===== src/rtl/spi_rx_controller.sv =====
// SPI receive-only slave: deserialises WIDTH-bit frames (MSB first) into a held message register.
// Latency: pins to shift register SYNC_STAGES+1 clk cycles; last sampled bit to msg_valid one more cycle.
// Backpressure: msg_valid/msg_ready handshake; a frame completing while msg is held and not accepted is dropped and flags overrun.
//
// Ports:
//   clk, rst_n        system clock, asynchronous active-low reset
//   sclk, cs_n, MOSI  SPI pins, asynchronous to clk, each synchronised internally
//   msg_ready         consumer accepts msg when msg_valid=1 and msg_ready=1
//   clr_err           one-cycle pulse clearing the sticky overrun flag
//   msg, msg_valid    last completed frame and its valid flag
//   leds              live view of the receive shift register
//   busy              a frame is in progress (RECV or WAIT_END)
//   frame_err         one-cycle pulse when cs_n rises part-way through a frame
//   overrun           sticky, a completed frame was dropped
module spi_rx_controller #(
    parameter int WIDTH       = 4,
    parameter int SYNC_STAGES = 2
) (
    input  logic             clk,
    input  logic             rst_n,
    input  logic             sclk,
    input  logic             cs_n,
    input  logic             MOSI,
    input  logic             msg_ready,
    input  logic             clr_err,
    output logic [WIDTH-1:0] msg,
    output logic             msg_valid,
    output logic [WIDTH-1:0] leds,
    output logic             busy,
    output logic             frame_err,
    output logic             overrun
);

    localparam int CNT_W = $clog2(WIDTH + 1);

    typedef enum logic [1:0] {
        IDLE     = 2'd0,
        RECV     = 2'd1,
        WAIT_END = 2'd2
    } state_t;

    // ------------------------------------------------------------------
    // Input synchronisers: bit 0 takes the raw pin, the MSB is the safe copy.
    // ------------------------------------------------------------------
    logic [SYNC_STAGES-1:0] r_sclk_sync;
    logic [SYNC_STAGES-1:0] r_cs_sync;
    logic [SYNC_STAGES-1:0] r_mosi_sync;

    always_ff @(posedge clk or negedge rst_n) begin
        if (!rst_n) begin
            r_sclk_sync <= '0;
            r_cs_sync   <= '0;
            r_mosi_sync <= '0;
        end else begin
            r_sclk_sync <= {r_sclk_sync[SYNC_STAGES-2:0], sclk};
            r_cs_sync   <= {r_cs_sync[SYNC_STAGES-2:0], cs_n};
            r_mosi_sync <= {r_mosi_sync[SYNC_STAGES-2:0], MOSI};
        end
    end

    logic w_sclk_s;
    logic w_cs_s;
    logic w_mosi_s;

    assign w_sclk_s = r_sclk_sync[SYNC_STAGES-1];
    assign w_cs_s   = r_cs_sync[SYNC_STAGES-1];
    assign w_mosi_s = r_mosi_sync[SYNC_STAGES-1];

    // ------------------------------------------------------------------
    // sclk rising-edge detect on the synchronised copy.
    // r_armed records that cs_n has been seen deasserted since reset, so a
    // chip select already low when reset is released cannot start a frame
    // in the middle of a transfer.
    // ------------------------------------------------------------------
    logic r_sclk_d;
    logic r_armed;
    logic w_sclk_rise;

    always_ff @(posedge clk or negedge rst_n) begin
        if (!rst_n) begin
            r_sclk_d <= 1'b0;
            r_armed  <= 1'b0;
        end else begin
            r_sclk_d <= w_sclk_s;
            if (w_cs_s) begin
                r_armed <= 1'b1;
            end
        end
    end

    assign w_sclk_rise = w_sclk_s & ~r_sclk_d;

    // ------------------------------------------------------------------
    // Frame FSM
    // ------------------------------------------------------------------
    state_t             r_state;
    state_t             w_next_state;
    logic [CNT_W-1:0]   r_bit_cnt;
    logic [WIDTH-1:0]   r_shift;
    logic               r_frame_done;
    logic               r_frame_err;
    logic               w_clear;
    logic               w_shift_en;
    logic               w_done;
    logic               w_err;

    always_ff @(posedge clk or negedge rst_n) begin
        if (!rst_n) begin
            r_state <= IDLE;
        end else begin
            r_state <= w_next_state;
        end
    end

    always_comb begin
        w_next_state = r_state;
        w_clear      = 1'b0;
        w_shift_en   = 1'b0;
        w_done       = 1'b0;
        w_err        = 1'b0;
        case (r_state)
            IDLE: begin
                if (r_armed && !w_cs_s) begin
                    w_next_state = RECV;
                    w_clear      = 1'b1;
                end
            end
            RECV: begin
                // Chip select release wins over a coincident sclk edge.
                if (w_cs_s) begin
                    w_next_state = IDLE;
                    w_err        = (r_bit_cnt != '0);
                end else if (w_sclk_rise) begin
                    w_shift_en = 1'b1;
                    if (r_bit_cnt == CNT_W'(WIDTH - 1)) begin
                        w_next_state = WAIT_END;
                        w_done       = 1'b1;
                    end
                end
            end
            WAIT_END: begin
                // Surplus sclk edges are ignored until cs_n is released.
                if (w_cs_s) begin
                    w_next_state = IDLE;
                end
            end
            default: begin
                w_next_state = IDLE;
            end
        endcase
    end

    // ------------------------------------------------------------------
    // Shift register and bit counter. A partial frame stays visible on leds
    // after an aborted transfer; it is only cleared when the next frame starts.
    // ------------------------------------------------------------------
    always_ff @(posedge clk or negedge rst_n) begin
        if (!rst_n) begin
            r_bit_cnt <= '0;
            r_shift   <= '0;
        end else if (w_clear) begin
            r_bit_cnt <= '0;
            r_shift   <= '0;
        end else if (w_shift_en) begin
            r_bit_cnt <= r_bit_cnt + CNT_W'(1);
            r_shift   <= {r_shift[WIDTH-2:0], w_mosi_s};
        end
    end

    // frame_done is registered so that it lines up with the shift register
    // already holding the final bit.
    always_ff @(posedge clk or negedge rst_n) begin
        if (!rst_n) begin
            r_frame_done <= 1'b0;
            r_frame_err  <= 1'b0;
        end else begin
            r_frame_done <= w_done;
            r_frame_err  <= w_err;
        end
    end

    // ------------------------------------------------------------------
    // Message holding register with valid/ready handshake and overrun flag.
    // A frame arriving in the same cycle the held one is accepted simply
    // replaces it, keeping msg_valid high.
    // ------------------------------------------------------------------
    logic [WIDTH-1:0] r_msg;
    logic             r_msg_valid;
    logic             r_overrun;
    logic             w_drop;

    assign w_drop = r_frame_done & r_msg_valid & ~msg_ready;

    always_ff @(posedge clk or negedge rst_n) begin
        if (!rst_n) begin
            r_msg       <= '0;
            r_msg_valid <= 1'b0;
            r_overrun   <= 1'b0;
        end else begin
            if (r_frame_done) begin
                if (!r_msg_valid || msg_ready) begin
                    r_msg       <= r_shift;
                    r_msg_valid <= 1'b1;
                end
            end else if (r_msg_valid && msg_ready) begin
                r_msg_valid <= 1'b0;
            end

            // A new drop takes priority over a coincident clear.
            if (w_drop) begin
                r_overrun <= 1'b1;
            end else if (clr_err) begin
                r_overrun <= 1'b0;
            end
        end
    end

    assign msg       = r_msg;
    assign msg_valid = r_msg_valid;
    assign leds      = r_shift;
    assign busy      = (r_state != IDLE);
    assign frame_err = r_frame_err;
    assign overrun   = r_overrun;

endmodule

===== config.mk =====
export PLATFORM = ihp-sg13g2
export DESIGN_NAME = spi_rx_controller
export DESIGN_NICKNAME = d
export VERILOG_FILES = /design/src/rtl/spi_rx_controller.sv
export SDC_FILE = /design/constraint.sdc
export NUM_CORES = 1
export LEC_CHECK = 0
export ABC_AREA = 1
export BUFFER_PORTS_ARGS = -buffer_cell sg13g2_buf_1
export CAP_MARGIN = 15
export CORE_AREA = 18 18 81 84
export DETAILED_ROUTE_END_ITERATION = 7
export DIE_AREA = 0 0 99 102
export PLACE_DENSITY = 0.71
export RECOVER_POWER = 50
export SLEW_MARGIN = 5
export SYNTH_ARGS = -nofsm -noshare
export SYNTH_HDL_FRONTEND = slang
export SYNTH_SLANG_ARGS = --single-unit

===== constraint.sdc =====
create_clock -name clk -period 2.3 [get_ports clk]
set_input_delay 0.115 -clock clk [delete_from_list [all_inputs] [get_ports clk]]
set_output_delay 0.115 -clock clk [all_outputs]
set_load 0.01 [all_outputs]

; ---- Word-level counts from Yosys, hierarchy flattened
; Index checks and enable logic that the tools add are counted.
[word_totals]
regBits = 25
latch_bits = 0
ramBits = 0
mem_bits_ro = 0
out_inout_bits = 12
elab_cells = 67
n_memories = 0
[classes]
add_sub_neg = 1
mul = 0
n_div = 0
order_cmp = 0
n_eq_ne = 8
n_shift = 0
muxes = 26
n_bitwise = 5
reduce_logical = 14
[ops]
columns = op, n
row1 = 1-bit 2-to-1 mux, 16
row2 = 2-bit 2-to-1 mux, 5
row3 = 4-bit 2-to-1 mux, 2
row4 = 2-bit nonzero test, 4
row5 = 3-bit 2-to-1 mux, 2
row6 = "3-bit inequality test, second input constant", 2
row7 = 2-bit case mux with 3 select lines, 1
row8 = "2-bit inequality test, second input constant", 2
row9 = 2-bit AND reduction, 2
row10 = 4-bit AND reduction, 1
row11 = "3-bit by 1-bit adder with 3-bit output, second input constant", 1
row12 = 1-bit AND, 3
row13 = "3-bit by 2-bit == test with 1-bit output, second input constant", 1
row14 = 3-bit nonzero test, 1
row15 = "2-bit by 1-bit == test with 1-bit output, second input constant", 1
row16 = "2-bit == test, second input constant", 1
row17 = 1-bit logical AND, 2
row18 = 1-bit logical NOT, 2
row19 = 2-bit logical NOT, 1
row20 = "2-bit by 1-bit inequality test with 1-bit output, second input constant", 1
row21 = 1-bit NOT, 2
row22 = 1-bit logical OR, 1

; ---- Logic depth before layout (Yosys ltp)
; Gate-level depths: netlist of the first run.
[logic_depth]
depth_word = 7
ltp_mapped = 6
mapped_depth_nobuf = 6

; ---- Worst setup path before layout of the first run
; No wires, ideal clock.
[synth_timing]
path_kind = flip-flop to flip-flop
start = register r_state[1]
end = register r_shift[0] (netlist: leds[0])
setup_ns = 0.119
t_arrival_ns = 0.633
required_ns = 2.181
slack_ns = 1.548
path_stages_with_launch = 5
period_less_slack_ns = 0.752
path_cell_list = dfrbpq_1 > nor2_1 > nand2_2 > a21oi_1 > nor2_1
[synth_between]
elab_chain_len = 3
elab_cells_between_ends = 6
cone_classes = 1 x eq/ne / 3 x mux / 2 x reduce/logical
[synth_rtl]
columns = item, line
row1 = start: declaration, 96  ; state_t r_state;
row2 = start signal: assignment, 111  ; r_state <= w_next_state;
row3 = 2-bit by 1-bit == test with 1-bit output / 2-bit logical NOT (equally long branches), 121  ; case (r_state)
row4 = 1-bit 2-to-1 mux, 121
row5 = 2-bit nonzero test (no line) / 4-bit 2-to-1 mux (equally long branches), -
row6 = end signal: assignment, 166  ; r_shift <= {r_shift[WIDTH-2:0], w_mosi_s};
row7 = end: declaration, 99  ; logic [WIDTH-1:0] r_shift;
; Several ways; a longest one is shown, not always the timed one.
; A chain may end at the register's enable or synchronous reset.

; ---- Worst setup path after layout of the first run
[layout_timing]
start = register r_state[1]
end = output port busy
[layout_between]
elab_chain_len = 1
[layout_rtl]
columns = item, line
row1 = 2-bit nonzero test, 221  ; assign busy = (r_state != IDLE);
row2 = end: declaration, 29  ; output logic busy,
; Every way passes these cells.

==> results.md, run 1 <==
* Vias in the first global route at 727
* Max clock buf depth at 2
* Setup crit end kind: primary output
* Drt total wl at 2660 µm
* Avg WL per Cell at 20.3 µm
* Worst slew margin at 91.2%
* # diodes at 0
* DR top layer: Metal4
* Largest net degree at the start of global routing at 9
* Startpoint types: flop
* GR Overflow Total at 0
* Final min period at 955 ps
* Crit path DAT at 840 ps
* Resized Gates After CTS at 0
* Final setup fails at 0
* Pwr per Cell Area at 377 mW/mm²
* Final Hold Vio Count at 0
* Ys Warns at 1
* Post-CTS Setup Inserts at 0
* Max Slew Vio Count at 0
* FP Rows at 17
* Max-cap violations at 0
* Highest ir drop seen on vdd at 2.24 mV
* Fin crit share at 41.5%
* Hold WC Path Type: in2reg
* First-pass GRT wire length at 4350 µm
* CP required at 2180 ps
* Metal3 WL post-DR at 1140 µm
* Initial antenna violation count at 0
* Slowest stage delay, CP at 250 ps
* RSZ-0062 raised after global routing: no
* Layout Nets at 137
* Clock sinks at 25
* Mean Syn Cell Area at 18.6 µm²
* Most common cell after layout, fill and taps aside: dfrbpq_1
* Vias at 712
* Routability Congestion at 0.467
* Most frequent cells in the layout: dfrbpq_1, nand2_1, buf_1
* Crit-path cells: nor2_1, inv_1, buf_1
* Total Routing Usage GR at 4.07%
* Synthesized Nets at 105
* CTS H-tree depth at 2
* Post-detailed-placement half-perimeter wirelength at 2070 µm
* CTS tree: done
* CTS buffer count at 5
* Seq/Total Area, Yosys at 67.4%
* Die H at 102 µm
* Core area at 0.00401 mm²
* Hold slack at 91.2 ps
* Leak at 126 nW
* Synthesized flop and latch total at 25
* Fin cells at 131
* Metal4 Wirelength at 36 µm
* Critical path class: reg2out
* Status: finished clean
* Mapped Cells at 98
* Max Clk Rate at 1.05 GHz
* Initial DRC count at 37
* Die area at 0.0101 mm²
* Layout area overhead at 14.8%
* Number of routed nets with antenna violations at 0
* Skew final at 3.30 ps
* Clock slew at reported path FFs at 70 ps
* TAP cells at 0
* Max-fanout violation count at 0
* I/O pins at 19
* Worst skew pair latency at 200 ps
* Metal2 wire length at 1490 µm
* Total power draw at 0.787 mW
* Detailed Routing Iterations Pass 1 at 4
* Mapped Area at 0.00182 mm²
* Chip Width at 99 µm
* I/O Buffers at 18
* Yosys cell types at 15
* Root buffer cell: buf_2
* CP max stage cell: dfrbpq_1
* Avg Vias per Cell at 5.44
* Initial Util at 45.3%
* Remaining DRCs at 0
* Crit-path max FO at 5
* Layout cell share with drive strength beyond 1 at 6.11%
* Measured slew at the worst slew-check pin at 221 ps
* Setup TNS at 0 ps
* Placed cells at 120
## layer usage
layer   up-vias  track usage (%)
Metal3        7             6.35
Metal1      398                -
Metal2      307             10.3
Metal5        -                0
Metal4        0                0
## layout make-up
type / instances / area [µm²]
clock inverters: 3 / 16.3
inverters: 12 / 70.8
clock buffers: 5 / 45.4
multi-input cells: 61 / 521
repair buffers: 25 / 209
flip-flops and latches: 25 / 1220
fillers: 235 / 1920
## flip-flops by register name, indices dropped and copies added (netlist names), 2 cells and up
register and count:
r_state 2, msg 4, r_bit_cnt 3, r_mosi_sync 2, r_cs_sync 2, r_sclk_sync 2, leds 4
## where the power goes
group	internal, mW	switching, mW
clock network	0.0476	0.0879
registers	0.598	0.00707
logic	0.0177	0.0287
## worst max-delay path, delay by kind of cell (launching register included)
family / cells / cell delay [ps]
flops: 1 / 250
simple gates: 1 / 210
buf+inv: 2 / 180
## logic make-up after synthesis
kind of cell	Yosys count	synth area share [%]
buf+inv	12	3.99
simple gates	50	22.2
compound gates	9	4.49
flops	25	67.4
mux	2	2.00
## synthesized netlist by cell type, drive strengths merged
cell type / count / area (µm²)
inv: 12 / 72.6
o21ai: 4 / 36.3
nand3: 12 / 109
a21oi: 5 / 45.4
nor2b: 3 / 27.2
nor2: 9 / 68.9
mux2: 2 / 36.3
dfrbpq: 25 / 1220
nand2b: 1 / 9.07
nor3: 2 / 18.1
nand2: 23 / 171
## timing repair
action | 4_1_cts | 5_1_grt
hold buffers | 3 | 0
hold endpoints to repair | 3 | 0
setup endpoints to repair | 0 | 0
## through the flow
stage	setup WS [ps]	cell area (µm²)	util, %
floorplan	1550	1820	-
global placement	1430	1980	49.3
detailed placement	1390	1980	49.3
CTS	1340	2090	52.1
global route	1230	2090	52.0
finish	1350	2090	52.0
## worst paths after layout
path,startpoint,end,slack (ps),cells past startpoint
setup / recovery,r_state[1],busy,1350,3
hold / removal,clr_err,overrun,90,3
hold reg to reg,r_cs_sync[0],r_cs_sync[1],200,0
setup reg to reg,r_state[1],r_bit_cnt[1],1350,5
max in group asynchronous,rst_n,msg[2],1640,3
min in group asynchronous,rst_n,r_sclk_sync[1],170,1
No activity file was read; power rests on OpenSTA's default activity.
==> run 2, diff against run 1 <==
==> constraint.sdc (replaced) <==
create_clock -name clk -period 0.9 [get_ports clk]
set_input_delay 0.045 -clock clk [delete_from_list [all_inputs] [get_ports clk]]
set_output_delay 0.045 -clock clk [all_outputs]
set_load 0.01 [all_outputs]
==> results.md, run 2 (same netlist as run 1, synthesis figures left out) <==
* Routability Congestion at 0.457
* Layout Nets at 144
* Number of routed nets with antenna violations at 0
* Buffers and inverters on the worst path at 3
* Die area at 0.0101 mm²
* Measured slew at the worst slew-check pin at 225 ps
* CTS buffer count at 5
* Reg area at 0.00123 mm²
* Comb pwr share at 6.7%
* Finished Cell Area at 0.00217 mm²
* Critical path class: reg2reg
* Avg Vias per Cell at 5.40
* Fin crit share at 89.7%
* Most common cell after layout, fill and taps aside: buf_1
* Core area at 0.00401 mm²
* Hold Path Cell Cnt at 3
* Flop pwr share at 76.4%
* Initial DRC count at 77
* Highest ir drop seen on vdd at 5.82 mV
* Crit path depth at 7
* Final setup fails at 0
* Switch Pwr at 0.320 mW
* Max Clk Rate at 1.24 GHz
* CP required at 990 ps
* R2R cell count at 7
* # fillers at 229
* Clock slew at reported path FFs at 70 ps
* Post-detailed-placement half-perimeter wirelength at 2070 µm
* Crit-path max FO at 8
* Final Util at 54.2%
* Initial antenna violation count at 0
* I/O Buffers at 18
* Startpoint types: flop
* Internal power at 1.71 mW
* Area of the multi-input gates at 539 µm²
* Most frequent cells in the layout: buf_1, dfrbpq_1, nand2_1
* TAP cells at 0
* Final min period at 807 ps
* Worst skew pair latency at 200 ps
* Area post-placement at 0.00203 mm²
* Vias in the first global route at 758
* Hold slack at 30.6 ps
* Leak at 123 nW
* Vias at 745
* # diodes at 0
* Setup crit end kind: flop
* Crit path max-delay family: simple AND/OR/NAND/NOR gates
* I/O pins at 19
* Drt total wl at 2730 µm
* Crit-path cells: inv_2, nand2_1, inv_2, nand2_2, buf_4, a21oi_1, nor2_1
* Switching Fraction at 15.8%
* Slowest stage delay, CP at 210 ps
* CTS tree: done
* Avg WL per Cell at 19.8 µm
* GR Overflow Total at 0
* Clock sinks at 25
* FP Rows at 17
* CP max stage cell: dfrbpq_2
* Initial Util at 45.3%
* Layout area overhead at 19.5%
* Most frequent CP cell: inv_2
* Layout cell share with drive strength beyond 1 at 13.0%
* Max-cap violations at 0
* Total Routing Usage GR at 4.27%
* Status: finished clean
* Worst slew margin at 91.0%
* Skew final at 6.49 ps
* Crit path DAT at 900 ps
* Pwr per Cell Area at 934 mW/mm²
* Detailed Routing Iterations Pass 1 at 4
* Final Hold Vio Count at 0
* Largest net degree at the start of global routing at 9
* Max clock buf depth at 2
* Die H at 102 µm
* Max-fanout violation count at 0
* Remaining DRCs at 0
* Chip Width at 99 µm
* Hold WC Path Type: in2reg
* Clock power frac at 16.9%
* Max Slew Vio Count at 0
* CTS H-tree depth at 2
* First-pass GRT wire length at 4570 µm
* Root buffer cell: buf_2
* RSZ-0062 raised after global routing: yes
## run 2: repair_timing
item                       in CTS  in global routing
setup buffers                   0                  3
setup endpoints to repair       1                  9
pin swaps                       0                  2
hold buffers                    3                  0
hold endpoints to repair        3                  0
gates resized for setup         1                  7
## run 2: power by group through the flow
stage / sequential [mW] / combinational, mW / clock, mW
after detailed placement: 1.58 / 0.125 / 0
final: 1.55 / 0.136 / 0.343
after floorplan: 1.57 / 0.0618 / 0
after global placement: 1.57 / 0.123 / 0
after global routing: 1.55 / 0.156 / 0.407
after CTS: 1.55 / 0.135 / 0.359
## run 2: path summary, 6_finish.rpt
| kind | endpoint | slack [ps] | startpoint |
|---|---|---|---|
| max | leds[0] | 90 | r_cs_sync[1] |
| min | overrun | 30 | clr_err |
| max reg2reg | leds[0] | 90 | r_cs_sync[1] |
| min reg2reg | r_sclk_sync[1] | 210 | r_sclk_sync[0] |
| max in group asynchronous | msg[0] | 380 | rst_n |
| min in group asynchronous | r_mosi_sync[1] | 70 | rst_n |
## run 2: final cells by class
| class | instances | share of cell area [%] |
|---|---|---|
| Clock buffer | 5 | 2.09 |
| Clock inverter | 3 | 0.752 |
| Inverter | 12 | 3.43 |
| Multi-Input combinational cell | 61 | 24.8 |
| Sequential cell | 25 | 56.6 |
| Timing Repair Buffer | 32 | 12.3 |
## run 2: per-stage QoR
step           std cells  TNS, ps  setup WS [ps]  power, mW
2_1_floorplan         98        0            148       1.64
6_report             138        0           93.0       2.03
3_5_place_dp         124        0           9.64       1.70
3_3_place_gp         124        0           77.3       1.70
5_1_grt              138    -18.3          -7.44       2.11
4_1_cts              135        0           15.7       2.04
## run 2: per-layer routing
metal | wire [µm] | track usage, % | vias up | part of all wire, %
Metal3 | 1130 | 6.32 | 17 | 42
Metal2 | 1500 | 11.2 | 313 | 55
Metal1 | - | - | 415 | -
Metal4 | 94 | 0 | 0 | 3.4
Metal5 | 0 | 0 | - | 0
## run 2: worst register-to-register path: stages (launching register included)
cell	delay, ps
dfrbpq_2	210
inv_2	40
nand2_1	90
inv_2	60
nand2_2	70
buf_4	100
a21oi_1	80
nor2_1	50
==> run 3, diff against run 2 <==
--- a/config.mk
+++ b/config.mk
@@ -5,13 +5,12 @@
 export SDC_FILE = /design/constraint.sdc
 export NUM_CORES = 1
 export LEC_CHECK = 0
-export ABC_AREA = 1
 export BUFFER_PORTS_ARGS = -buffer_cell sg13g2_buf_1
 export CAP_MARGIN = 15
 export CORE_AREA = 18 18 81 84
 export DETAILED_ROUTE_END_ITERATION = 7
 export DIE_AREA = 0 0 99 102
-export PLACE_DENSITY = 0.71
+export PLACE_DENSITY = 0.7
 export RECOVER_POWER = 50
 export SLEW_MARGIN = 5
 export SYNTH_ARGS = -nofsm -noshare
==> results.md, run 3 <==
* Hold WC Path Type: in2reg
* Seq/Total Area, Yosys at 68.5%
* # fillers at 222
* Largest net degree at the start of global routing at 9
* R2R cell count at 3
* Finished Cell Area at 0.00208 mm²
* Mapped Cells at 77
* CTS tree: done
* Max-cap violations at 0
* Ranking of synthesized cells by area: dfrbpq_1, mux2_1, a21oi_1, inv_1, nand2b_1
* Layout cell share with drive strength beyond 1 at 8.85%
* CP required at 980 ps
* Worst skew pair latency at 200 ps
* CTS H-tree depth at 2
* Area post-placement at 0.00195 mm²
* Reg area at 0.00122 mm²
* Area leader, netlist: dfrbpq_1
* Total Routing Usage GR at 3.57%
* FP Rows at 17
* RSZ-0062 raised after global routing: yes
* Max Slew Vio Count at 0
* Die H at 102 µm
* Leak at 129 nW
* Pre-CTS setup slack at 50.0 ps
* Remaining DRCs at 0
* Drt total wl at 2500 µm
* Fin cells at 113
* Max clock buf depth at 2
* Highest ir drop seen on vdd at 5.59 mV
* Most common cell in the netlist: dfrbpq_1
* Initial DRC count at 52
* Layout Nets at 119
* Critical path class: reg2reg
* Final min period at 898 ps
* Synth top area share at 68.5%
* Fin crit share at 99.8%
* Startpoint types: flop
* I/O Buffers at 18
* Status: finished clean
* Area of the multi-input gates at 506 µm²
* Worst R2R Setup Slack at 2 ps
* Synthesized Nets at 84
* Hold slack at 52.5 ps
* Yosys cell types at 20
* Post-detailed-placement half-perimeter wirelength at 1880 µm
* Clock slew at reported path FFs at 80 ps
* Synthesized flop and latch total at 25
* Crit-path max FO at 5
* Core area at 0.00401 mm²
* Initial Util at 44.6%
* Avg Vias per Cell at 5.61
* Avg WL per Cell at 22.1 µm
* Die area at 0.0101 mm²
* Final Util at 52.0%
* Placed cells at 100
* CTS buffer count at 5
* Worst slew margin at 91.1%
* TAP cells at 0
* Setup TNS at 0 ps
* Measured slew at the worst slew-check pin at 223 ps
* Ys Warns at 1
* Routability Congestion at 0.472
* Final Hold Vio Count at 0
* Chip Width at 99 µm
* Clock sinks at 25
* I/O pins at 19
* Final worst slack at 2.04 ps
* Synth cell count leaders: dfrbpq_1, mux2_1, inv_1
* Mean Syn Cell Area at 23.2 µm²
* Max Clk Rate at 1.11 GHz
* Synth Flop Type: dfrbpq_1
* Most common cell after layout, fill and taps aside: buf_1
* Final setup fails at 0
* # diodes at 0
* Skew final at 7.73 ps
* Max-fanout violation count at 0
* GR Overflow Total at 0
* Layout area overhead at 16.5%
* Initial antenna violation count at 0
* Hold Path Cell Cnt at 3
* Setup crit end kind: flop
* Vias in the first global route at 606
* Detailed Routing Iterations Pass 1 at 4
* Most frequent cells in the layout: buf_1, dfrbpq_1, inv_1
* Total power draw at 1.94 mW
* Pwr per Cell Area at 930 mW/mm²
* Mapped Area at 0.00179 mm²
* First-pass GRT wire length at 3790 µm
* Vias at 634
* Crit path DAT at 980 ps
* Number of routed nets with antenna violations at 0
* Root buffer cell: buf_2
==> run 3: changes by cell type in the layout (fill, tap and decap cells not counted), moves of 3 or more <==
cell      change
nor2_1        -5
nand3_1      -12
a21oi_1       +3
dfrbpq_1      +3
nand2_1      -19
dfrbpq_2      -3
mux2_1        +9
==> run 3: logic make-up after synthesis <==
logic type	after synthesis	synth area share, %
flops	25	68.5
simple gates	19	10.8
compound gates	11	5.78
mux	11	11.2
buf+inv	11	3.85
==> run 3: layout make-up <==
cell class	instances	share of cell area, %
Sequential cell	25	58.7
Clock inverter	3	0.783
Timing Repair Buffer	29	11.4
Multi-Input combinational cell	41	24.3
Clock buffer	5	2.18
Inverter	10	2.61
==> run 3: layer usage <==
layer | up-vias | wire length [µm] | track usage, %
Metal5 | - | 0 | 0
Metal4 | 0 | 82 | 0
Metal3 | 15 | 1050 | 5.28
Metal2 | 272 | 1370 | 9.40
Metal1 | 347 | - | -
==> run 3: final timing paths <==
kind / start / endpoint
setup / recovery: r_state[1] / r_bit_cnt[0]
hold / removal: clr_err / overrun
setup reg to reg: r_state[1] / r_bit_cnt[0]
hold reg to reg: r_mosi_sync[0] / r_mosi_sync[1]
max in group asynchronous: rst_n / leds[3]
min in group asynchronous: rst_n / r_cs_sync[1]
==> run 3: worst max-delay path: stages, from the launching register on <==
cell and delay, ps:
dfrbpq_1 200, nand2b_2 130, or4_1 270, mux2_1 170
==> run 3: what timing repair did <==
item | 4_1_cts | 5_1_grt
hold endpoints to repair | 3 | 0
gates resized for setup | 0 | 1
hold buffers | 3 | 0
setup endpoints to repair | 0 | 5
setup buffers | 0 | 2
==> run 3: power breakdown <==
part | total, mW | internal, mW | switching (mW)
Combinational | 0.0783 | 0.0356 | 0.0427
Clock | 0.344 | 0.122 | 0.222
Sequential | 1.52 | 1.50 | 0.0119
Total | 1.94 | 1.66 | 0.277
